This design was run with modified .lib files in place of the original ASAP7 PDK's. Gate delays, capacitances and power were changed (see the excerpt below), so these are not the results of the original ASAP7. The PDK's .lef, .gds and wire RC files are unchanged.

### config.mk
export PLATFORM = asap7
export DESIGN_NAME = tlp_buffer
export DESIGN_NICKNAME = d
export VERILOG_FILES = /design/src/rtl/tlp_pkg.sv /design/src/rtl/tlp_fifo.sv /design/src/rtl/tlp_buffer.sv
export SDC_FILE = /design/constraint.sdc
export NUM_CORES = 1
export LEC_CHECK = 0
export CAP_MARGIN = 25
export CORE_MARGIN = 1
export CORE_UTILIZATION = 42
export CORNER = TC
export CTS_BUF_LIST = BUFx16f_ASAP7_75t_R
export CTS_CLUSTER_SIZE = 24
export DETAILED_ROUTE_END_ITERATION = 12
export DONT_BUFFER_PORTS = 1
export PLACE_DENSITY = 0.7
export SLEW_MARGIN = 10
export SYNTH_ARGS = -nofsm -noshare
export SYNTH_HDL_FRONTEND = slang
export SYNTH_HIERARCHICAL = 1
export SYNTH_MINIMUM_KEEP_SIZE = 0
export SYNTH_SLANG_ARGS = --single-unit
export TC_NLDM_LIB_FILES = /design/modified/asap7sc7p5t_AO_RVT_TT_nldm_211120.lib /design/modified/asap7sc7p5t_INVBUF_RVT_TT_nldm_220122.lib /design/modified/asap7sc7p5t_OA_RVT_TT_nldm_211120.lib /design/modified/asap7sc7p5t_SIMPLE_RVT_TT_nldm_211120.lib /design/modified/asap7sc7p5t_SEQ_RVT_TT_nldm_220123.lib
export TNS_END_PERCENT = 100
### constraint.sdc
# times in ps, capacitances in fF
create_clock -name clk -period 2260 [get_ports clk]
set_input_delay 113 -clock clk [delete_from_list [all_inputs] [get_ports clk]]
set_output_delay 113 -clock clk [all_outputs]
set_load 10 [all_outputs]
### src/rtl/tlp_pkg.sv
// Shared word layout, field positions and request-FSM state encoding for the TLP buffer.
package tlp_pkg;

    localparam int TLP_WORD_W = 35;
    localparam int MW_BIT     = 34;
    localparam int LINK_HI    = 33;
    localparam int LINK_LO    = 32;
    localparam int DATA_HI    = 31;
    localparam int TLP_CNT_W  = 7;

    typedef enum logic [1:0] {
        IDLE = 2'd0,
        REQ  = 2'd1,
        WAIT = 2'd2
    } req_state_e;

endpackage

### src/rtl/tlp_fifo.sv
// Synchronous FIFO with combinational head read and occupancy count output.
module tlp_fifo
    import tlp_pkg::*;
#(
    parameter  int WIDTH = TLP_WORD_W,
    parameter  int DEPTH = 16,
    localparam int AW    = $clog2(DEPTH),
    localparam int CW    = AW + 1
) (
    input  logic             clk,
    input  logic             rst_n,
    input  logic             push_i,
    input  logic [WIDTH-1:0] wdata_i,
    input  logic             pop_i,
    output logic [WIDTH-1:0] head_o,
    output logic             empty_o,
    output logic             full_o,
    output logic [CW-1:0]    count_o
);

    logic [WIDTH-1:0] mem_q [DEPTH];
    logic [AW-1:0]    wr_ptr_q;
    logic [AW-1:0]    rd_ptr_q;
    logic [CW-1:0]    count_q;
    logic             do_push;
    logic             do_pop;

    assign empty_o = (count_q == '0);
    assign full_o  = (count_q == CW'(DEPTH));
    assign do_push = push_i && !full_o;
    assign do_pop  = pop_i && !empty_o;

    // Pointers are exactly AW bits, so they wrap modulo DEPTH on their own.
    always_ff @(posedge clk or negedge rst_n) begin
        if (!rst_n) begin
            wr_ptr_q <= '0;
            rd_ptr_q <= '0;
            count_q  <= '0;
        end else begin
            if (do_push) wr_ptr_q <= wr_ptr_q + 1'b1;
            if (do_pop)  rd_ptr_q <= rd_ptr_q + 1'b1;
            case ({do_push, do_pop})
                2'b10:   count_q <= count_q + 1'b1;
                2'b01:   count_q <= count_q - 1'b1;
                default: count_q <= count_q;
            endcase
        end
    end

    always_ff @(posedge clk) begin
        if (do_push) mem_q[wr_ptr_q] <= wdata_i;
    end

    assign head_o  = mem_q[rd_ptr_q];
    assign count_o = count_q;

endmodule

### src/rtl/tlp_buffer.sv
// Requests single words from the upstream link router, buffers them and streams TLPs downstream.
//   state | meaning
//   IDLE  | no request outstanding; issue one when the FIFO has room
//   REQ   | buffer_ready pulse cycle; a word may already arrive here
//   WAIT  | waiting up to WAIT_MAX cycles for the requested word
module tlp_buffer
    import tlp_pkg::*;
#(
    parameter int DEPTH    = 16,
    parameter int WAIT_MAX = 4
) (
    input  logic                        clk,
    input  logic                        reset,
    input  logic [TLP_WORD_W-1:0]       data_in,
    output logic                        buffer_ready,
    output logic [DATA_HI:0]            out_data,
    output logic [LINK_HI-LINK_LO:0]    out_link,
    output logic                        out_last,
    output logic                        out_valid,
    input  logic                        out_ready,
    output logic [TLP_CNT_W-1:0]        tlp_count,
    output logic                        err_unsolicited,
    output logic                        err_link
);

    localparam int CW  = $clog2(DEPTH) + 1;
    localparam int WCW = (WAIT_MAX > 1) ? $clog2(WAIT_MAX) : 1;
    localparam logic [CW-1:0]  DEPTH_C   = CW'(DEPTH);
    localparam logic [WCW-1:0] WAIT_LAST = WCW'(WAIT_MAX - 1);

    req_state_e                  state_q, state_d;
    logic [WCW-1:0]              wcnt_q, wcnt_d;
    logic                        started_q;
    logic                        buffer_ready_q;
    logic [TLP_CNT_W-1:0]        tlp_cnt_q;
    logic                        at_start_q;
    logic [LINK_HI-LINK_LO:0]    link_q;
    logic                        err_unsol_q;
    logic                        err_link_q;

    logic                        word_present;
    logic                        push;
    logic                        pop;
    logic                        unsol;
    logic [TLP_WORD_W-1:0]       fifo_head;
    logic                        fifo_empty;
    logic                        fifo_full;
    logic [CW-1:0]               fifo_count;
    logic                        head_last;
    logic                        tc_inc;
    logic                        tc_dec;

    assign word_present = |data_in;

    always_comb begin
        state_d = state_q;
        wcnt_d  = wcnt_q;
        push    = 1'b0;
        unsol   = 1'b0;
        case (state_q)
            IDLE: begin
                unsol = word_present;
                if (started_q && (fifo_count < DEPTH_C)) state_d = REQ;
            end
            REQ: begin
                if (word_present) begin
                    push    = 1'b1;
                    state_d = IDLE;
                end else begin
                    state_d = WAIT;
                    wcnt_d  = '0;
                end
            end
            WAIT: begin
                if (word_present) begin
                    push    = 1'b1;
                    state_d = IDLE;
                end else if (wcnt_q == WAIT_LAST) begin
                    state_d = IDLE;
                end else begin
                    wcnt_d = wcnt_q + 1'b1;
                end
            end
            default: state_d = IDLE;
        endcase
    end

    // started_q holds off the first request until the second edge after reset release.
    always_ff @(posedge clk or negedge reset) begin
        if (!reset) begin
            state_q        <= IDLE;
            wcnt_q         <= '0;
            started_q      <= 1'b0;
            buffer_ready_q <= 1'b0;
        end else begin
            state_q        <= state_d;
            wcnt_q         <= wcnt_d;
            started_q      <= 1'b1;
            buffer_ready_q <= (state_d == REQ);
        end
    end

    tlp_fifo #(
        .WIDTH (TLP_WORD_W),
        .DEPTH (DEPTH)
    ) u_fifo (
        .clk     (clk),
        .rst_n   (reset),
        .push_i  (push),
        .wdata_i (data_in),
        .pop_i   (pop),
        .head_o  (fifo_head),
        .empty_o (fifo_empty),
        .full_o  (fifo_full),
        .count_o (fifo_count)
    );

    assign out_valid = !fifo_empty;
    assign head_last = !fifo_head[MW_BIT];
    assign pop       = out_valid && out_ready;
    assign out_data  = out_valid ? fifo_head[DATA_HI:0]         : '0;
    assign out_link  = out_valid ? fifo_head[LINK_HI:LINK_LO]   : '0;
    assign out_last  = out_valid && head_last;

    assign tc_inc = push && !data_in[MW_BIT];
    assign tc_dec = pop && head_last;

    always_ff @(posedge clk or negedge reset) begin
        if (!reset) begin
            tlp_cnt_q   <= '0;
            at_start_q  <= 1'b1;
            link_q      <= '0;
            err_unsol_q <= 1'b0;
            err_link_q  <= 1'b0;
        end else begin
            case ({tc_inc, tc_dec})
                2'b10:   tlp_cnt_q <= tlp_cnt_q + 1'b1;
                2'b01:   tlp_cnt_q <= tlp_cnt_q - 1'b1;
                default: tlp_cnt_q <= tlp_cnt_q;
            endcase
            if (unsol) err_unsol_q <= 1'b1;
            // A mismatching word is still stored; only the flag records the fault.
            if (push) begin
                if (at_start_q) begin
                    link_q <= data_in[LINK_HI:LINK_LO];
                end else if (data_in[LINK_HI:LINK_LO] != link_q) begin
                    err_link_q <= 1'b1;
                end
                at_start_q <= !data_in[MW_BIT];
            end
        end
    end

    assign buffer_ready    = buffer_ready_q;
    assign tlp_count       = tlp_cnt_q;
    assign err_unsolicited = err_unsol_q;
    assign err_link        = err_link_q;

    a_no_full_write: assert property (@(posedge clk) disable iff (!reset) !(push && fifo_full));

endmodule

### asap7_excerpts/config.mk
# Excerpt of asap7/config.mk
# The design's config.mk overrides what is set with ?=.
export DONT_USE_CELLS          = *x1p*_ASAP7* *xp*_ASAP7*
export DONT_USE_CELLS          += SDF* ICG*
export PLACE_DENSITY ?= 0.60
export MIN_ROUTING_LAYER       ?= M2
export MIN_CLK_ROUTING_LAYER   ?= M4
export MAX_ROUTING_LAYER       ?= M7
### asap7_excerpts/tech.lef
# Excerpt of asap7/lef/asap7_tech_1x_201209.lef
LAYER M2
  TYPE ROUTING ;
  DIRECTION HORIZONTAL ;
  WIDTH 0.018 ;
  PITCH 0.045 0.036 ;
END M2
LAYER M3
  TYPE ROUTING ;
  DIRECTION VERTICAL ;
  PITCH 0.036 ;
  WIDTH 0.018 ;
END M3
LAYER M4
  TYPE ROUTING ;
  DIRECTION HORIZONTAL ;
  PITCH 0.048 ;
  WIDTH 0.024 ;
END M4
LAYER M5
  TYPE ROUTING ;
  DIRECTION VERTICAL ;
  PITCH 0.048 ;
  WIDTH 0.024 ;
END M5
LAYER M6
  TYPE ROUTING ;
  DIRECTION HORIZONTAL ;
  PITCH 0.064 ;
  WIDTH 0.032 ;
END M6
LAYER M7
  TYPE ROUTING ;
  DIRECTION VERTICAL ;
  PITCH 0.064 ;
  WIDTH 0.032 ;
  TYPE ROUTING ;
  DIRECTION VERTICAL ;
END M7
# Excerpt of asap7/lef/asap7sc7p5t_28_R_1x_220121a.lef
SITE asap7sc7p5t
  CLASS CORE ;
  SIZE 0.054 BY 0.270 ;
END asap7sc7p5t
### asap7_excerpts/setRC.tcl
# Excerpt of asap7/setRC.tcl
# Resistance in kohm and capacitance in fF, per um of wire. Final timing uses extracted values instead.
set_layer_rc -layer M2 -resistance 4.62311E-02 -capacitance 1.84542E-01
set_layer_rc -layer M3 -resistance 3.63251E-02 -capacitance 1.53955E-01
set_layer_rc -layer M4 -resistance 2.03083E-02 -capacitance 1.89434E-01
set_layer_rc -layer M5 -resistance 1.93005E-02 -capacitance 1.71593E-01
set_layer_rc -layer M6 -resistance 1.18619E-02 -capacitance 1.76146E-01
set_layer_rc -layer M7 -resistance 1.25311E-02 -capacitance 1.47030E-01
set_wire_rc -signal -resistance 3.23151E-02 -capacitance 1.73323E-01
set_wire_rc -clock -resistance 5.13971E-02 -capacitance 1.44549E-01
### asap7_excerpts/modified/cells.lib
/* modified .lib: these are not the original PDK's values */
/* An excerpt, not the whole library; the values are the modified ones that the flow read. It holds,
   for a selection of cell families, the type with the most instances after synthesis (run 1). It
   also covers part of the worst setup path after layout (run 1). Some of that path's arcs have
   their delay table, with only the index points near the path's slews and loads. Where several
   tables fit an arc's edges, the slowest sets its delay; tables that set no delay on this path are
   left out. Further tables are examples, with their first few index points only. All files have the
   units and conditions of the first. Everything else is left out. */
/* /design/modified/asap7sc7p5t_AO_RVT_TT_nldm_211120.lib (modified) */
library (asap7sc7p5t_AO_RVT_TT_nldm_211120) {
  delay_model : table_lookup;
  capacitive_load_unit (1,ff);
  leakage_power_unit : "1pW";
  time_unit : "1ps";
  voltage_unit : "1V";
  input_threshold_pct_fall : 50;
  input_threshold_pct_rise : 50;
  nom_voltage : 0.7;
  output_threshold_pct_fall : 50;
  output_threshold_pct_rise : 50;
  slew_lower_threshold_pct_fall : 10;
  slew_lower_threshold_pct_rise : 10;
  slew_upper_threshold_pct_fall : 90;
  slew_upper_threshold_pct_rise : 90;
  lu_table_template (delay_template_7x7_x1) {
    variable_1 : input_net_transition;
    variable_2 : total_output_net_capacitance;
  }
  cell (AO21x1_ASAP7_75t_R) {
    area : 0.08748;
    leakage_power () {
      value : 117.693;
    }
    pin (Y) {
      direction : output;
      function : "(A1 * A2) + (B)";
      timing () {
        related_pin : "A2";
        timing_sense : positive_unate;
        timing_type : combinational;
        cell_fall (delay_template_7x7_x1) {
          index_1 ("20, 40, 80");
          index_2 ("1.44, 2.88");
          values ( \
            "38.2081, 45.7735", \
            "45.5549, 53.3836", \
            "55.653, 63.5868" \
          );
        }
      }
    }
    pin (A1) {
      direction : input;
      capacitance : 0.711712;
      rise_capacitance : 0.711712;
      fall_capacitance : 0.700773;
    }
    pin (A2) {
      direction : input;
      capacitance : 0.729626;
      rise_capacitance : 0.729626;
      fall_capacitance : 0.729101;
    }
    pin (B) {
      direction : input;
      capacitance : 0.730543;
      rise_capacitance : 0.722573;
      fall_capacitance : 0.730543;
    }
  }
}
/* /design/modified/asap7sc7p5t_INVBUF_RVT_TT_nldm_220122.lib (modified) */
library (asap7sc7p5t_INVBUF_RVT_TT_nldm_211120) {
  lu_table_template (delay_template_7x7_x1) {
    variable_1 : input_net_transition;
    variable_2 : total_output_net_capacitance;
  }
  cell (BUFx2_ASAP7_75t_R) {
    area : 0.0729;
    leakage_power () {
      value : 125.512;
    }
    pin (Y) {
      direction : output;
      function : "A";
    }
    pin (A) {
      direction : input;
      capacitance : 0.694563;
      rise_capacitance : 0.694563;
      fall_capacitance : 0.694499;
    }
  }
  cell (BUFx3_ASAP7_75t_R) {
    area : 0.08748;
    pin (Y) {
      direction : output;
      function : "A";
      timing () {
        related_pin : "A";
        timing_sense : positive_unate;
        timing_type : combinational;
        cell_fall (delay_template_7x7_x1) {
          index_1 ("5, 10, 20");
          index_2 ("46.08, 92.16");
          values ( \
            "76.4037, 133.351", \
            "78.3927, 135.356", \
            "82.3163, 139.275" \
          );
        }
      }
    }
    pin (A) {
      direction : input;
      capacitance : 0.818467;
      rise_capacitance : 0.818467;
      fall_capacitance : 0.818436;
    }
  }
  cell (INVx1_ASAP7_75t_R) {
    area : 0.04374;
    leakage_power () {
      value : 40.4155;
    }
    pin (Y) {
      direction : output;
      function : "!A";
      timing () {
        related_pin : "A";
        timing_sense : negative_unate;
        timing_type : combinational;
        cell_fall (delay_template_7x7_x1) {
          index_1 ("160, 320");
          index_2 ("1.44, 2.88");
          values ( \
            "42.1725, 59.8934", \
            "54.6735, 79.0899" \
          );
        }
      }
    }
    pin (A) {
      direction : input;
      capacitance : 0.725316;
      rise_capacitance : 0.725316;
      fall_capacitance : 0.724987;
    }
  }
}
/* /design/modified/asap7sc7p5t_OA_RVT_TT_nldm_211120.lib (modified) */
library (asap7sc7p5t_OA_RVT_TT_nldm_211120) {
  lu_table_template (delay_template_7x7_x1) {
    variable_1 : input_net_transition;
    variable_2 : total_output_net_capacitance;
  }
  cell (OA21x2_ASAP7_75t_R) {
    area : 0.10206;
    leakage_power () {
      value : 88.911;
    }
    pin (Y) {
      direction : output;
      function : "(A1 * B) + (A2 * B)";
      timing () {
        related_pin : "A1";
        timing_sense : positive_unate;
        timing_type : combinational;
        cell_rise (delay_template_7x7_x1) {
          index_1 ("20, 40, 80");
          index_2 ("1.44, 2.88");
          values ( \
            "36.1939, 41.2612", \
            "43.989, 49.1659", \
            "54.7285, 60.0446" \
          );
        }
      }
    }
    pin (A1) {
      direction : input;
      capacitance : 0.64898;
      rise_capacitance : 0.64016;
      fall_capacitance : 0.64898;
    }
    pin (A2) {
      direction : input;
      capacitance : 0.684322;
      rise_capacitance : 0.683191;
      fall_capacitance : 0.684322;
    }
    pin (B) {
      direction : input;
      capacitance : 0.670005;
      rise_capacitance : 0.670005;
      fall_capacitance : 0.66118;
    }
  }
}
/* /design/modified/asap7sc7p5t_SIMPLE_RVT_TT_nldm_211120.lib (modified) */
library (asap7sc7p5t_SIMPLE_RVT_TT_nldm_211120) {
  lu_table_template (delay_template_7x7_x1) {
    variable_1 : input_net_transition;
    variable_2 : total_output_net_capacitance;
  }
  power_lut_template (power_template_7x7_x1) {
    variable_1 : input_transition_time;
    variable_2 : total_output_net_capacitance;
  }
  cell (AND2x2_ASAP7_75t_R) {
    area : 0.08748;
    leakage_power () {
      value : 110.842;
    }
    pin (Y) {
      direction : output;
      function : "(A * B)";
      timing () {
        related_pin : "B";
        timing_sense : positive_unate;
        timing_type : combinational;
        cell_fall (delay_template_7x7_x1) {
          index_1 ("40, 80, 160");
          index_2 ("1.44, 2.88");
          values ( \
            "47.4822, 52.4082", \
            "61.4947, 66.7425", \
            "81.1651, 87.0323" \
          );
        }
      }
    }
    pin (A) {
      direction : input;
      capacitance : 0.541325;
      rise_capacitance : 0.541325;
      fall_capacitance : 0.526515;
    }
    pin (B) {
      direction : input;
      capacitance : 0.589481;
      rise_capacitance : 0.589148;
      fall_capacitance : 0.589481;
    }
  }
  cell (FAx1_ASAP7_75t_R) {
    area : 0.20412;
    leakage_power () {
      value : 101.851;
    }
    pin (CON) {
      direction : output;
      function : "(!A * !B) + (!A * !CI) + (!B * !CI)";
      timing () {
        related_pin : "CI";
        timing_sense : negative_unate;
        timing_type : combinational;
        when : "(A * !B)";
        cell_fall (delay_template_7x7_x1) {
          index_1 ("40, 80");
          index_2 ("2.88, 5.76");
          values ( \
            "60.2988, 86.7652", \
            "79.0847, 108.359" \
          );
        }
      }
    }
    pin (SN) {
      direction : output;
      function : "(A * B * !CI) + (A * !B * CI) + (!A * B * CI) + (!A * !B * !CI)";
    }
    pin (A) {
      direction : input;
      capacitance : 1.60772;
      rise_capacitance : 1.6045;
      fall_capacitance : 1.60772;
    }
    pin (B) {
      direction : input;
      capacitance : 1.7571;
      rise_capacitance : 1.75636;
      fall_capacitance : 1.7571;
    }
    pin (CI) {
      direction : input;
      capacitance : 1.31512;
      rise_capacitance : 1.31322;
      fall_capacitance : 1.31512;
    }
  }
  cell (NAND2x1_ASAP7_75t_R) {
    area : 0.08748;
    leakage_power () {
      value : 83.0243;
    }
    pin (Y) {
      direction : output;
      function : "(!A) + (!B)";
      timing () {
        related_pin : "A";
        timing_sense : negative_unate;
        timing_type : combinational;
        cell_rise (delay_template_7x7_x1) {
          index_1 ("5, 10, 20");
          index_2 ("0.72, 1.44");
          values ( \
            "11.9337, 15.3425", \
            "13.9064, 17.4271", \
            "18.1133, 21.5677" \
          );
        }
      }
      internal_power () {
        related_pin : "B";
        rise_power (power_template_7x7_x1) {
          index_1 ("5, 10, 20");
          index_2 ("0.72, 1.44");
          values ( \
            "0.317988, 0.330637", \
            "0.305478, 0.315388", \
            "0.293102, 0.300643" \
          );
        }
      }
    }
    pin (A) {
      direction : input;
      capacitance : 0.940674;
      rise_capacitance : 0.940674;
      fall_capacitance : 0.906272;
    }
    pin (B) {
      direction : input;
      capacitance : 0.940814;
      rise_capacitance : 0.939401;
      fall_capacitance : 0.940814;
    }
  }
  cell (NOR2x1_ASAP7_75t_R) {
    area : 0.08748;
    leakage_power () {
      value : 54.1614;
    }
    pin (Y) {
      direction : output;
      function : "(!A * !B)";
      timing () {
        related_pin : "B";
        timing_sense : negative_unate;
        timing_type : combinational;
        cell_rise (delay_template_7x7_x1) {
          index_1 ("10, 20, 40");
          index_2 ("0.72, 1.44, 2.88, 5.76, 11.52, 23.04, 46.08");
          values ( \
            "12.8218, 16.8028, 24.2516, 39.0823, 68.7123, 127.777, 246.048", \
            "16.2068, 20.8893, 28.5424, 43.4236, 72.956, 131.85, 250.058", \
            "20.6918, 26.9463, 36.776, 52.0704, 81.6788, 140.621, 258.682" \
          );
        }
      }
      internal_power () {
        related_pin : "B";
        rise_power (power_template_7x7_x1) {
          index_1 ("5, 10");
          index_2 ("0.72, 1.44, 2.88");
          values ( \
            "0.348964, 0.355803, 0.360717", \
            "0.3379, 0.348424, 0.351343" \
          );
        }
      }
    }
    pin (A) {
      direction : input;
      capacitance : 1.17159;
      rise_capacitance : 1.12758;
      fall_capacitance : 1.17159;
    }
    pin (B) {
      direction : input;
      capacitance : 1.1901;
      rise_capacitance : 1.1901;
      fall_capacitance : 1.18721;
    }
  }
  cell (OR3x1_ASAP7_75t_R) {
    area : 0.08748;
    leakage_power () {
      value : 74.0899;
    }
    pin (Y) {
      direction : output;
      function : "(A) + (B) + (C)";
      timing () {
        related_pin : "B";
        timing_sense : positive_unate;
        timing_type : combinational;
        cell_fall (delay_template_7x7_x1) {
          index_1 ("20, 40");
          index_2 ("0.72, 1.44, 2.88");
          values ( \
            "55.1197, 61.5047, 72.0679", \
            "63.0946, 69.5574, 80.2073" \
          );
        }
      }
    }
    pin (A) {
      direction : input;
      capacitance : 0.579679;
      rise_capacitance : 0.579679;
      fall_capacitance : 0.577624;
    }
    pin (B) {
      direction : input;
      capacitance : 0.542001;
      rise_capacitance : 0.530908;
      fall_capacitance : 0.542001;
    }
    pin (C) {
      direction : input;
      capacitance : 0.542281;
      rise_capacitance : 0.530154;
      fall_capacitance : 0.542281;
    }
  }
  cell (TIEHIx1_ASAP7_75t_R) {
    area : 0.04374;
    leakage_power () {
      value : 0.692698;
    }
    pin (H) {
      direction : output;
      function : "1";
    }
  }
  cell (XNOR2x1_ASAP7_75t_R) {
    area : 0.17496;
    pin (Y) {
      direction : output;
      function : "(A * B) + (!A * !B)";
      timing () {
        related_pin : "B";
        timing_sense : positive_unate;
        timing_type : combinational;
        when : "A";
        cell_rise (delay_template_7x7_x1) {
          index_1 ("10, 20");
          index_2 ("0.72, 1.44");
          values ( \
            "23.9979, 26.4291", \
            "26.7097, 29.0833" \
          );
        }
      }
    }
    pin (A) {
      direction : input;
      capacitance : 1.35241;
      rise_capacitance : 1.32286;
      fall_capacitance : 1.35241;
    }
    pin (B) {
      direction : input;
      capacitance : 1.34955;
      rise_capacitance : 1.33984;
      fall_capacitance : 1.34955;
    }
  }
  cell (XNOR2x2_ASAP7_75t_R) {
    area : 0.16038;
    leakage_power () {
      value : 127.73;
    }
    pin (Y) {
      direction : output;
      function : "(A * B) + (!A * !B)";
    }
    pin (A) {
      direction : input;
      capacitance : 0.865663;
      rise_capacitance : 0.86187;
      fall_capacitance : 0.865663;
    }
    pin (B) {
      direction : input;
      capacitance : 0.83691;
      rise_capacitance : 0.83691;
      fall_capacitance : 0.743835;
    }
  }
}
/* /design/modified/asap7sc7p5t_SEQ_RVT_TT_nldm_220123.lib (modified) */
library (asap7sc7p5t_SEQ_RVT_TT_nldm_220123) {
  lu_table_template (delay_template_7x7) {
    variable_1 : input_net_transition;
    variable_2 : total_output_net_capacitance;
  }
  power_lut_template (passive_power_template_7x1) {
    variable_1 : input_transition_time;
  }
  cell (DFFASRHQNx1_ASAP7_75t_R) {
    area : 0.37908;
    pin (QN) {
      direction : output;
      function : "IQN";
      timing () {
        related_pin : "CLK";
        timing_sense : non_unate;
        timing_type : rising_edge;
        cell_rise (delay_template_7x7) {
          index_1 ("20, 40");
          index_2 ("5.76, 11.52, 23.04");
          values ( \
            "96.8265, 124.77, 177.494", \
            "103.241, 131.157, 184.062" \
          );
        }
      }
    }
    pin (CLK) {
      direction : input;
      capacitance : 0.462899;
      rise_capacitance : 0.462899;
      fall_capacitance : 0.461096;
    }
    pin (D) {
      direction : input;
      capacitance : 0.561679;
      rise_capacitance : 0.561679;
      fall_capacitance : 0.558755;
    }
    pin (RESETN) {
      direction : input;
      capacitance : 0.73979;
      rise_capacitance : 0.73979;
      fall_capacitance : 0.737324;
    }
    pin (SETN) {
      direction : input;
      capacitance : 1.07945;
      rise_capacitance : 1.07724;
      fall_capacitance : 1.07945;
    }
    ff (IQN,IQNN) {
      clear : "!SETN";
      clocked_on : "CLK";
      next_state : "!D";
      preset : "!RESETN";
    }
  }
  cell (DFFHQNx1_ASAP7_75t_R) {
    area : 0.2916;
    leakage_power () {
      value : 144.734;
    }
    pin (QN) {
      direction : output;
      function : "IQN";
    }
    pin (CLK) {
      direction : input;
      capacitance : 0.474736;
      rise_capacitance : 0.474467;
      fall_capacitance : 0.474736;
      internal_power () {
        when : "(!D * !QN)";
        fall_power (passive_power_template_7x1) {
          index_1 ("5, 10");
          values ( \
            "0.573837, 0.570405" \
          );
        }
      }
    }
    pin (D) {
      direction : input;
      capacitance : 0.558822;
      rise_capacitance : 0.558822;
      fall_capacitance : 0.555706;
    }
    ff (IQN,IQNN) {
      clocked_on : "CLK";
      next_state : "!D";
    }
  }
}
(results with the modified .lib)
# After elaboration in Yosys (flattened, before gate mapping)

Memory sizes are Yosys's and may differ from the RTL's.
Cells that the tools add are included.
W data, S select, Z words.

Memory bits (writable): 560
Logic and storage cells: 74
Output and inout port bits: 46
Register bits: 31
Memories kept: 1
Bits of input ports: 38

Mux-type cells: 18
$add $sub $neg: 7
Reduce and logical (&&, ||, !) cells: 21
Bitwise gates (word level): 1
$lt $le $gt $ge: 1
Eq/ne operators: 13

Memories:

| name         | words | bits a word | read ports | clocked after Yosys merged registers in | write ports | line           | source |
|---|---|---|---|---|---|---|---|
| u_fifo.mem_q | 16    | 35          | 1          | 0                                       | 1           | tlp_fifo.sv:21 | `logic [WIDTH-1:0] mem_q [DEPTH];` |

Operators by type and width:

| operator              | number |
|---|---|
| $reduce_or A35 Y1     | 1 |
| $mux W32              | 1 |
| $mux W2               | 8 |
| $pmux W7 S2           | 1 |
| $pmux W5 S2           | 1 |
| $add A4 B1 Y4 const B | 2 |
| $eq A2 B1 Y1 const B  | 4 |
| $eq A2 B2 Y1 const B  | 4 |
| $add A7 B1 Y7 const B | 1 |
| $logic_and A1 B1 Y1   | 7 |
| $sub A7 B1 Y7 const B | 1 |
| $ne A2 B2 Y1 const B  | 3 |
| $pmux W2 S3           | 1 |
| $reduce_bool A2 Y1    | 3 |
| $add A5 B1 Y5 const B | 1 |
| $eq A5 B5 Y1 const B  | 1 |
| $logic_not A5 Y1      | 1 |
| $lt A5 B5 Y1 const B  | 1 |
| $mux W1               | 5 |
| $sub A5 B1 Y5 const B | 1 |
| $logic_not A1 Y1      | 4 |
| $pmux W2 S2           | 1 |
| $reduce_and A4 Y1     | 1 |
| $reduce_and A3 Y1     | 1 |
| other kinds (6)       | 6 |

# Logic depth before layout (Yosys ltp)

Gate-level depths: netlist (run 1).

Depth after elaboration: 6
Mapped depth: 18
Mapped depth without buffers: 15

# Hierarchy

The synthesis (run 1) kept the hierarchy.

Modules (own cells, without submodules):

| module     | area an instance (um^2) | instances | cells each | sequential area each (um^2) |
|---|---|---|---|---|
| tlp_fifo   | 382.710                 | 1         | 2,938      | 168.224 |
| tlp_buffer | 18.662                  | 1         | 147        | 6.444 |

# Worst setup path after synthesis (run 1)

No wires, ideal clock.

Path type: reg2reg
From: register u_fifo.rd_ptr_q[2]
To: register tlp_cnt_q[6] (netlist: tlp_count[6])
Setup slack: 1,374.5 ps
Data arrival time: 854.0 ps
Setup time: 31.5 ps
Cell stages (with the launch flop): 19
Data required time: 2,228.5 ps
Clock period less this slack: 885.5 ps
Cell sequence: DFFASRHQNx1 -> BUFx2 -> INVx1 -> AND2x2 -> BUFx2 -> BUFx2 -> AO33x2 -> OA21x2 -> AO21x1 -> NOR2x1 -> AND2x2 -> OA21x2 -> BUFx6f -> FAx1 -> OR3x1 -> OR3x1 -> NOR2x1 -> OA21x2 -> XNOR2x1

Longest elaborated chain between the ends: 5

Ends and longest elaborated chain:

| element                                                  | line              | source |
|---|---|---|
| start: declaration                                       | tlp_fifo.sv:23    | `logic [AW-1:0] rd_ptr_q;` |
| start signal: assignment                                 | tlp_fifo.sv:41    | `if (do_pop) rd_ptr_q <= rd_ptr_q + 1'b1;` |
| $mem_v2 Z16 W35 *                                        | --                |  |
| named net fifo_head[34]                                  | tlp_buffer.sv:45  | `logic [TLP_WORD_W-1:0] fifo_head;` |
| $logic_not A1 Y1 *                                       | tlp_buffer.sv:119 | `assign head_last = !fifo_head[MW_BIT];` |
| $logic_and A1 B1 Y1 *                                    | tlp_buffer.sv:126 | `assign tc_dec = pop && head_last;` |
| $eq A2 B1 Y1 / $eq A2 B2 Y1 (equally long branches)      | tlp_buffer.sv:136 | `case ({tc_inc, tc_dec})` |
| $pmux W7 S2 / $reduce_bool A2 Y1 (equally long branches) | --                |  |
| end signal: assignment                                   | tlp_buffer.sv:137 | `2'b10: tlp_cnt_q <= tlp_cnt_q + 1'b1;` |
| end signal: assignment                                   | tlp_buffer.sv:138 | `2'b01: tlp_cnt_q <= tlp_cnt_q - 1'b1;` |
| end signal: assignment                                   | tlp_buffer.sv:139 | `default: tlp_cnt_q <= tlp_cnt_q;` |
| end: declaration                                         | tlp_buffer.sv:35  | `logic [TLP_CNT_W-1:0] tlp_cnt_q;` |

Mark *: on every way through the listed nets, which the timed path passes. The rest lies on a longest branch.
A chain may end at the register's enable or synchronous reset.

# Final worst setup path (run 1)

Same ends and word-level chain as after synthesis.

# The excerpt's cells in the synthesized netlist (run 1)

Instances and area:

| library cell                  | number | total area (um^2) |
|---|---|---|
| NAND2x1                       | 623    | 54.500 |
| DFFHQNx1                      | 560    | 163.296 |
| NOR2x1                        | 346    | 30.268 |
| AO21x1                        | 334    | 29.218 |
| BUFx2                         | 231    | 16.840 |
| OA21x2                        | 188    | 19.187 |
| INVx1                         | 170    | 7.436 |
| AND2x2                        | 71     | 6.211 |
| OR3x1                         | 41     | 3.587 |
| DFFASRHQNx1                   | 30     | 11.372 |
| BUFx3                         | 26     | 2.274 |
| XNOR2x2                       | 14     | 2.245 |
| XNOR2x1                       | 4      | 0.700 |
| FAx1                          | 3      | 0.612 |
| TIEHIx1                       | 2      | 0.087 |
| types not in the excerpt (23) | 442    | 53.538 |
| all cells                     | 3,085  | 401.373 |

# Worst setup path after layout (run 1), arc by arc

With extracted wires. A load is pins plus wire; the timer also models wire resistance, so a delay can differ from the table's value at that load.

Path type: reg2reg
Clock arrival at the launching flip-flop: 99.6 ps

Arcs:

| library cell | arc       | edges        | wire delay to the input (ps) | slew at the input (ps) | fanout | output load (fF) | arc delay (ps) | output arrival (ps) |
|---|---|---|---|---|---|---|---|---|
| DFFASRHQNx1  | CLK -> QN | rise -> rise | 0.0                          | 21.7                   | 19     | 19.10            | 157.9          | 257.5 |
| INVx1        | A -> Y    | rise -> fall | 0.4                          | 213.1                  | 2      | 1.62             | 48.8           | 306.7 |
| AND2x2       | B -> Y    | fall -> fall | 0.1                          | 63.3                   | 1      | 1.00             | 54.1           | 360.9 |
| BUFx3        | A -> Y    | fall -> fall | 0.1                          | 15.9                   | 48     | 46.40            | 62.4           | 423.3 |
| OA211x2      | B -> Y    | fall -> fall | 18.4                         | 154.0                  | 1      | 0.65             | 110.3          | 552.0 |
| OR3x1        | B -> Y    | fall -> fall | 0.0                          | 24.3                   | 1      | 0.87             | 58.1           | 610.2 |
| AO21x1       | A2 -> Y   | fall -> fall | 0.1                          | 23.0                   | 1      | 1.78             | 41.0           | 651.2 |
| NOR2x1       | B -> Y    | fall -> rise | 0.3                          | 27.7                   | 2      | 11.63            | 74.9           | 726.4 |
| AND2x2       | B -> Y    | rise -> rise | 2.7                          | 145.5                  | 2      | 2.00             | 68.7           | 797.9 |
| OA21x2       | B -> Y    | rise -> rise | 0.1                          | 27.3                   | 11     | 11.09            | 65.6           | 863.5 |
| FAx1         | CI -> CON | rise -> fall | 2.5                          | 79.6                   | 4      | 2.98             | 79.8           | 945.9 |
| OR3x1        | C -> Y    | fall -> fall | 0.3                          | 125.9                  | 2      | 1.84             | 89.5           | 1,035.6 |
| OR3x1        | C -> Y    | fall -> fall | 0.1                          | 38.9                   | 1      | 1.28             | 66.6           | 1,102.3 |
| NOR2x1       | B -> Y    | fall -> rise | 0.1                          | 29.8                   | 1      | 0.65             | 17.9           | 1,120.3 |
| OA21x2       | A1 -> Y   | rise -> rise | 0.0                          | 23.7                   | 1      | 1.42             | 37.6           | 1,157.9 |
| XNOR2x1      | B -> Y    | rise -> rise | 0.1                          | 17.9                   | 1      | 0.64             | 25.9           | 1,183.8 |

Data arrival time: 1,183.9 ps
Data required time: 2,337.3 ps
Setup slack: 1,153.4 ps

(results with the modified .lib)
==> results of run 1 <==
[cell type report]
cell class                 count  area, sq um  share of cell area, %
multi-input combinational   2046          197                   48.8
sequential                   590          175                   43.2
clock buffer                  29         9.30                   2.30
tap                          286         8.34                   2.06
inverter                     174         7.80                   1.93
timing repair buffer          42         4.71                   1.17
tie                           31         1.36                  0.335
clock inverter                 7        0.583                  0.144
[where the power goes]
part           internal, mW  leakage [nW]  switching, mW  total, mW
Clock                0.0893          13.9          0.106      0.195
Sequential            0.595          84.1          0.141      0.736
Combinational         0.630           127          0.443       1.07
Total                  1.31           225          0.689       2.00
[worst max-delay path: cells and delay by family (launching register included)]
kind | cells | cell delay (ps)
and+or+nand+nor | 7 | 430
AOI/OAI and AO/OA | 4 | 254
DFF | 1 | 158
buffers and inverters | 2 | 111
adders and majority gates | 1 | 80
xor gates and xnor gates | 1 | 26
[flip-flops by register name (all words and copies together) (netlist names)]
| register | flops |
|---|---|
| started_q | 1 |
| tlp_count | 7 |
| link_q | 2 |
| err_link | 1 |
| at_start_q | 1 |
| u_fifo/mem_q | 560 |
| wcnt_q | 2 |
| u_fifo/count_o | 5 |
| u_fifo/wr_ptr_q | 4 |
| u_fifo/rd_ptr_q | 4 |
| state_q | 2 |
| err_unsolicited | 1 |
[metal layers]
metal	part of all wire, %	GRT usage, %	vias to the layer above	wire (microns)
M1	-	-	9838	-
M3	47	18.7	1218	4020
M2	41	22.6	14200	3530
M5	2.0	1.30	4	170
M7	0.023	0	-	2
M4	9.7	2.21	123	825
M6	0	0	2	0
[path summary, 6_finish.rpt]
path / startpoint / endpoint / slack (ps)
max in group asynchronous: reset / at_start_q / 2134
min in group asynchronous: reset / tlp_count[1] / 33
min reg2reg: u_fifo/mem_q[8][5] / u_fifo/mem_q[8][5] / 65
max: u_fifo/rd_ptr_q[2] / tlp_count[6] / 1153
min: data_in[34] / at_start_q / 13
max reg2reg: u_fifo/rd_ptr_q[2] / tlp_count[6] / 1153
[metrics by stage]
stage / hold slack [ps] / instance area [sq um]
4_1_cts: 1.17 / 404
6_report: 12.8 / 404
2_1_floorplan: 64.0 / 403
3_5_place_dp: 65.8 / 394
3_3_place_gp: 65.1 / 394
5_1_grt: 8.94 / 404
==> run metrics, run 1 <==
status finished, final reports clean; period utilization a little under 50%; Post-Place Cells between 3k and 4k; antenna-violating nets left 0; clock sinks 590; max incr delay on CP between 150 and 200 ps; most frequent cell on the critical path OR3x1; fin util between 40% and 50%; Layout Cells excl Fill about 3.2k; Arr. time, crit path ~1200 ps; I/O pins 84; clk slew on worst S/H paths between 20 and 25 ps; YS warnings 33; first-pass iteration count of the detailed router 4; DIE WIDTH around 33 microns; crit path time final 1107 ps; initial drt markers 589; TritonCTS buffer count 28; most frequent cells in the layout NAND2x1 (623), DFFHQNx1 (560), NOR2x1 (346); total chip power around 2.0 mW; dpl ws ~1200 ps; worst-path fanout max 48; die area 0.00108 sq mm; max-cap violation count 0; post-detail-place hpwl between 4000 and 5000 microns; worst endpoint required time around 2300 ps; endpoints failing setup 0; nets@finish about 3.0k; worst clock skew between 10 and 15 ps; pin slew with the least headroom to its limit about 280 ps; Post-Syn Area per Cell about 0.13 sq um; CTS tree done; H-tree levels 1; total core area roughly 950 sq um; Area growth syn-to-layout 0.723%; Overflow after GRT 0; Clock Tree Buf Depth 3; postcts setup bufs 0; slew margin rel. 12.3%; Filler Cells Inserted 4526; vias in the first global route ~22k; Fmax between 0.9 and 1 GHz; Cells after Synth 3084; Final WS setup 1153 ps; IO Port Bufs 0; via density per instance ~7.9; Hold-fix buffers, CTS 1; Lkg Pwr ~230 nW; worst skew pair latency slightly above 100 ps; Hold Fails Final Rpt 0; CTS Root Cell BUFx16f; first-pass GRT wire length approximately 13000 microns; # DRC 0; Power Dens Cells between 4000 and 5000 mW/mm^2; CP max stage cell DFFASRHQNx1; share of layout cells above drive strength 1 a little under a quarter; via count 25.4k; # resized after CTS 0; Cell Chain, Critical Path INVx1 -> AND2x2 -> BUFx3 -> OA211x2 -> OR3x1 -> AO21x1 -> NOR2x1 -> AND2x2 -> OA21x2 -> FAx1 -> OR3x1 -> OR3x1 -> NOR2x1 -> OA21x2 -> XNOR2x1; All-Layer GR Usage roughly 9.2%; Post-Syn Area approximately 400 sq um; pin count of the biggest net entering global routing ~100; routability cong. about 0.54; TNS Setup 0 ps; drt wl/cell 2.66 microns; cell count of the worst hold path 1; cell count of the worst reg-to-reg path 15; Initial Util a little over two fifths; most common cell after layout, fill and taps aside NAND2x1; HP Class input pin to flip-flop; Max VDD drop between 0.002 and 0.0025 V; Die Y approximately 33 microns; diode count 0; fin. max-slew vios 0; Worst setup SP type flip-flop; Crit. End Element flip-flop; Crit Path Category flip-flop to flip-flop; Row Count approximately 110; RSZ-0062 raised after global routing no; Total Routed Length approximately 8500 microns
(Power assumes the default switching activity.)
==> inputs of run 2 (changes only) <==
==> constraint.sdc (replaced) <==
# times in ps, capacitances in fF
create_clock -name clk -period 1120 [get_ports clk]
set_input_delay 56 -clock clk [delete_from_list [all_inputs] [get_ports clk]]
set_output_delay 56 -clock clk [all_outputs]
set_load 10 [all_outputs]
(results with the modified .lib)
==> run metrics, run 2 (synthesized netlist as in run 1, its figures left out) <==
sequential share of power between 30% and 40%; I/O pins 84; max-cap violation count 0; via count approximately 26k; antenna-violating nets left 0; Top reg by flops u_fifo/mem_q; Initial Util between 40% and 50%; share of layout cells above drive strength 1 between 20% and 30%; Hold WS 15.3 ps; Max VDD drop roughly 0.0035 V; fin util between 40% and 50%; RSZ-0062 raised after global routing no; switch share 34.7%; IO Port Bufs 0; WL M4 943 microns; crit path time final 962 ps; CTS Root Cell BUFx16f; postcts setup bufs 0; Sw Pwr around 1.4 mW; drt wl/cell between 2 and 3 microns; Fmax 1.04 GHz; clock sinks 590; CP delay by family, top simple AND/OR/NAND/NOR gates; # resized after CTS 0; Filler Cells Inserted between 4k and 5k; All-Layer GR Usage 9.59%; Row Count 114; # DRC 0; Area growth syn-to-layout 1.55%; M2 Wirelength ~3600 microns; status finished, final reports clean; clk slew on worst S/H paths 21 ps; worst clock skew around 15 ps; most common cell after layout, fill and taps aside NAND2x1; CTS tree done; CP max stage cell BUFx3; Clock Tree Buf Depth 3; multi-input logic area between 150 and 200 sq um; post-detail-place hpwl 4880 microns; Overflow after GRT 0; H-tree levels 1; Arr. time, crit path about 1000 ps; Power Dens Cells between 9000 and 10000 mW/mm^2; period utilization a little under nine tenths; worst-path fanout max 78; Lkg Pwr approximately 230 nW; Hold-fix buffers, CTS 46; Hold Fails Final Rpt 0; Die Y between 30 and 40 microns; total core area roughly 950 sq um; Cell Chain, Critical Path BUFx3 -> BUFx6f -> NAND2x1 -> AO33x2 -> OA21x2 -> AO21x1 -> NOR2x1 -> AND2x2 -> OA21x2 -> FAx1 -> OR3x1 -> OR3x1 -> NOR2x1 -> OA21x2 -> XNOR2x1; TNS Setup 0 ps; Crit. End Element flip-flop; Total Routed Length 8840 microns; Logic pwr share roughly 54%; diode count 0; slew margin rel. between 10% and 20%; CP Buf/Inv Count 2; pin count of the biggest net entering global routing 107; share of total power in the clock network 9.7%; fin. max-slew vios 0; most frequent cells in the layout NAND2x1 (623), DFFHQNx1 (560), NOR2x1 (346); nets@finish about 3k; pin slew with the least headroom to its limit 269 ps; die area between 0.001 and 0.0015 sq mm; M3 WL post-DR ~4200 microns; Crit Path Category flip-flop to flip-flop; TritonCTS buffer count 28; HP Class input pin to flip-flop; Worst setup SP type flip-flop; Internal approximately 2.6 mW; max reg flops between 500 and 600; initial drt markers 670; endpoints failing setup 0; via density per instance ~8; worst endpoint required time between 1000 and 1500 ps; max incr delay on CP 103 ps; routability cong. roughly 0.54; most frequent cell on the critical path OA21x2; first-pass GRT wire length 13100 microns; worst skew pair latency 105 ps; register area around 170 sq um; first-pass iteration count of the detailed router 5; vias in the first global route about 23k; DIE WIDTH around 33 microns
==> run 2: layer usage <==
metal | vias to the layer above | share of wire, % | GRT usage [%]
M1 | 9928 | - | -
M2 | 14400 | 40 | 23.6
M3 | 1341 | 47 | 19.5
M4 | 139 | 11 | 2.28
M5 | 0 | 1.8 | 1.29
M6 | 0 | 0 | 0
M7 | - | 0 | 0
==> run 2: worst register-to-register path, stage delays in order (launching register included) <==
cell and delay (ps):
DFFASRHQNx1 100, BUFx3 103, BUFx6f 86, NAND2x1 35, AO33x2 68, OA21x2 37, AO21x1 44, NOR2x1 28
AND2x2 46, OA21x2 66, FAx1 84, OR3x1 92, OR3x1 69, NOR2x1 20, OA21x2 39, XNOR2x1 26
==> run 2: worst paths after layout <==
check / start / end / slack, ps / cells past startpoint
max: u_fifo/rd_ptr_q[0] / tlp_count[6] / 158 / 15
min: data_in[34] / at_start_q / 15 / 2
max reg2reg: u_fifo/rd_ptr_q[0] / tlp_count[6] / 158 / 15
min reg2reg: u_fifo/mem_q[8][2] / u_fifo/mem_q[8][2] / 66 / 1
max in group asynchronous: reset / u_fifo/wr_ptr_q[0] / 1018 / 5
min in group asynchronous: reset / at_start_q / 19 / 5
==> run 2: through the flow <==
stage | instance area, sq um | std cells | setup WS [ps] | power [mW]
6_report | 407 | 3252 | 158 | 4.06
5_1_grt | 407 | 3252 | 133 | 4.17
4_1_cts | 407 | 3252 | 153 | 4.06
3_5_place_dp | 394 | 3169 | 154 | 3.66
3_3_place_gp | 394 | 3169 | 158 | 3.65
2_1_floorplan | 403 | 3113 | 234 | 3.51
==> run 2: final cells by class <==
type	instances	area share, %
Tap cell	286	2.05
Multi-Input combinational cell	2046	48.4
Sequential cell	590	42.9
Clock buffer	29	2.28
Timing Repair Buffer	88	2.01
Clock inverter	8	0.100
Tie cell	31	0.333
Inverter	174	1.91
==> run 2: power by group through the flow <==
stage	sequential, mW	combinational, mW	clock [mW]
floorplan	1.48	2.04	0
global placement	1.51	2.14	0
detailed placement	1.51	2.15	0
CTS	1.49	2.17	0.396
global route	1.50	2.25	0.413
finish	1.49	2.17	0.395
==> inputs of run 3 (changes only) <==
--- a/config.mk
+++ b/config.mk
@@ -13,7 +13,7 @@
 export CTS_CLUSTER_SIZE = 24
 export DETAILED_ROUTE_END_ITERATION = 12
 export DONT_BUFFER_PORTS = 1
-export PLACE_DENSITY = 0.7
+export GPL_TIMING_DRIVEN = 0
 export SLEW_MARGIN = 10
 export SYNTH_ARGS = -nofsm -noshare
 export SYNTH_HDL_FRONTEND = slang
(results with the modified .lib)
==> run metrics, run 3 (synthesized netlist as in run 1, its figures left out) <==
Total Routed Length about 12000 microns; Reg2Reg Capture Point tlp_count[6]; worst clock skew ~15 ps; r2r startpoint u_fifo/rd_ptr_q[2]; GR peak layer M2; nets@finish 3285; pin slew with the least headroom to its limit approximately 180 ps; via density per instance ~8.1; diode count 0; Max VDD drop between 0.002 and 0.003 V; CTS Root Cell BUFx16f; DIE WIDTH 32.9 microns; Hold Fails Final Rpt 0; H-tree levels 1; Row Count roughly 110; IO Port Bufs 0; Power Dens Cells 9830 mW/mm^2; fin util approximately 45%; period utilization between 90% and 100%; pin count of the biggest net entering global routing 30; register area 175 sq um; Arr. time, crit path 1099 ps; RSZ-0062 raised after global routing no; postcts setup bufs 0; Worst setup SP type flip-flop; Internal between 2 and 3 mW; max reg flops 560; Top reg by flops u_fifo/mem_q; design area 428 sq um; fin. max-slew vios 0; multi-input logic area about 200 sq um; Filler Cells Inserted 4688; Crit. End Element flip-flop; M3 Use GR between 20 and 30%; I/O pins 84; initial drt markers 505; Cell Chain, Critical Path BUFx2 -> INVx1 -> AND2x2 -> BUFx2 -> BUFx2 -> AO33x2 -> OA21x2 -> AO21x1 -> NOR2x1 -> AND2x2 -> OA21x2 -> BUFx6f -> FAx1 -> OR3x1 -> OR3x1 -> NOR2x1 -> OA21x2 -> XNOR2x1; share of layout cells above drive strength 1 a little under a third; antenna-violating nets left 0; drt wl/cell 3.26 microns; Die Y 32.9 microns; Overflow after GRT 0; total core area ~950 sq um; Clock Tree Buf Depth 3; most common cell after layout, fill and taps aside NAND2x1; cell count of the worst reg-to-reg path 18; Final WS setup between 90 and 100 ps; worst endpoint required time approximately 1200 ps; first-pass GRT wire length approximately 16000 microns; dpl ws 117 ps; GR Util M4 3.67%; die area 0.00108 sq mm; slew margin rel. ~44%; vias in the first global route 25.1k; Crit Path Category flip-flop to flip-flop; worst setup path endpoint tlp_count[6]; Post-Place Cells ~3.4k; crit path time final between 1000 and 1500 ps; Logic pwr share between 50 and 60%; Layout Cells excl Fill 3539; Placed Area 411 sq um; first-pass iteration count of the detailed router 5; max-cap violation count 0; post-detail-place hpwl 8660 microns; worst-path fanout max 10; clk slew on worst S/H paths ~22 ps; Lkg Pwr 253 nW; routability cong. 0.639; share of total power in the clock network 9.5%; TritonCTS buffer count 28; Setup crit start u_fifo/rd_ptr_q[2]; HP Class input pin to flip-flop; max incr delay on CP between 80 and 90 ps; Hold Crit Start data_in[11]; switch share 36.2%; GR Layer Usage M2 around 30%; clock sinks around 600; most frequent cells in the layout NAND2x1 (623), DFFHQNx1 (560), NOR2x1 (346); CP max stage cell OR3x1; Initial Util a little over two fifths; endpoints failing setup 0; All-Layer GR Usage 12.5%; worst skew pair latency around 110 ps; status finished, final reports clean; Fmax 0.976 GHz; register-to-register path setup slack approximately 95 ps; # DRC 0; Sw Pwr ~1.5 mW; TNS Setup 0 ps; Area growth syn-to-layout 6.66%; CTS tree done; via count roughly 29k; sequential share of power a little over a third
-- run 3: area by class of cell --
| class | count | area share (%) |
|---|---|---|
| timing repair buffer | 101 | 1.72 |
| buffer | 272 | 5.00 |
| inverter | 174 | 1.80 |
| tap | 286 | 1.95 |
| tie | 31 | 0.317 |
| sequential | 590 | 40.8 |
| multi-input combinational | 2046 | 46.1 |
| clock inverter | 10 | 0.106 |
| clock buffer | 29 | 2.17 |
-- run 3: metrics by stage --
stage	hold WS [ps]	power [mW]
6_report	6.50	4.21
3_5_place_dp	30.5	3.78
2_1_floorplan	25.3	3.51
5_1_grt	5.64	4.30
3_3_place_gp	30.4	3.76
4_1_cts	0.333	4.19
-- run 3: power groups by stage --
stage | registers [mW] | clock network (mW) | logic, mW
floorplan | 1.48 | 0 | 2.04
global placement | 1.50 | 0 | 2.27
detailed placement | 1.50 | 0 | 2.28
CTS | 1.48 | 0.398 | 2.32
global route | 1.50 | 0.415 | 2.39
finish | 1.48 | 0.398 | 2.33
-- run 3: routing by layer --
| metal | wire [microns] | share of wire, % |
|---|---|---|
| M2 | 4520 | 39 |
| M5 | 174 | 1.5 |
| M3 | 5560 | 48 |
| M4 | 1280 | 11 |
| M7 | 0 | 0 |
| M6 | 2 | 0.017 |
-- run 3: worst min-delay path by stage --
stage / to / slack, ps / cells past startpoint
finish: u_fifo/mem_q[14][11] / 7 / 2
global route: u_fifo/mem_q[14][11] / 6 / 2
CTS: u_fifo/mem_q[14][11] / 0.3 / 2
detailed placement: at_start_q / 30 / 0
global placement: at_start_q / 30 / 0
floorplan: at_start_q / 25 / 0
-- run 3: repair_timing --
action,4_1_cts,5_1_grt
setup endpoints to repair,0,0
gates resized for setup,0,0
endpoints found under the hold margin,269,0
hold buffers,101,0
-- run 3: worst max-delay path, delay by kind of cell, from the launching register on --
| family | cells | cell delay [ps] |
|---|---|---|
| simple gates | 6 | 377 |
| compound gates | 5 | 244 |
| buf+inv | 5 | 220 |
| flops | 1 | 66 |
| fa+ha+maj | 1 | 52 |
| xor+xnor | 1 | 27 |
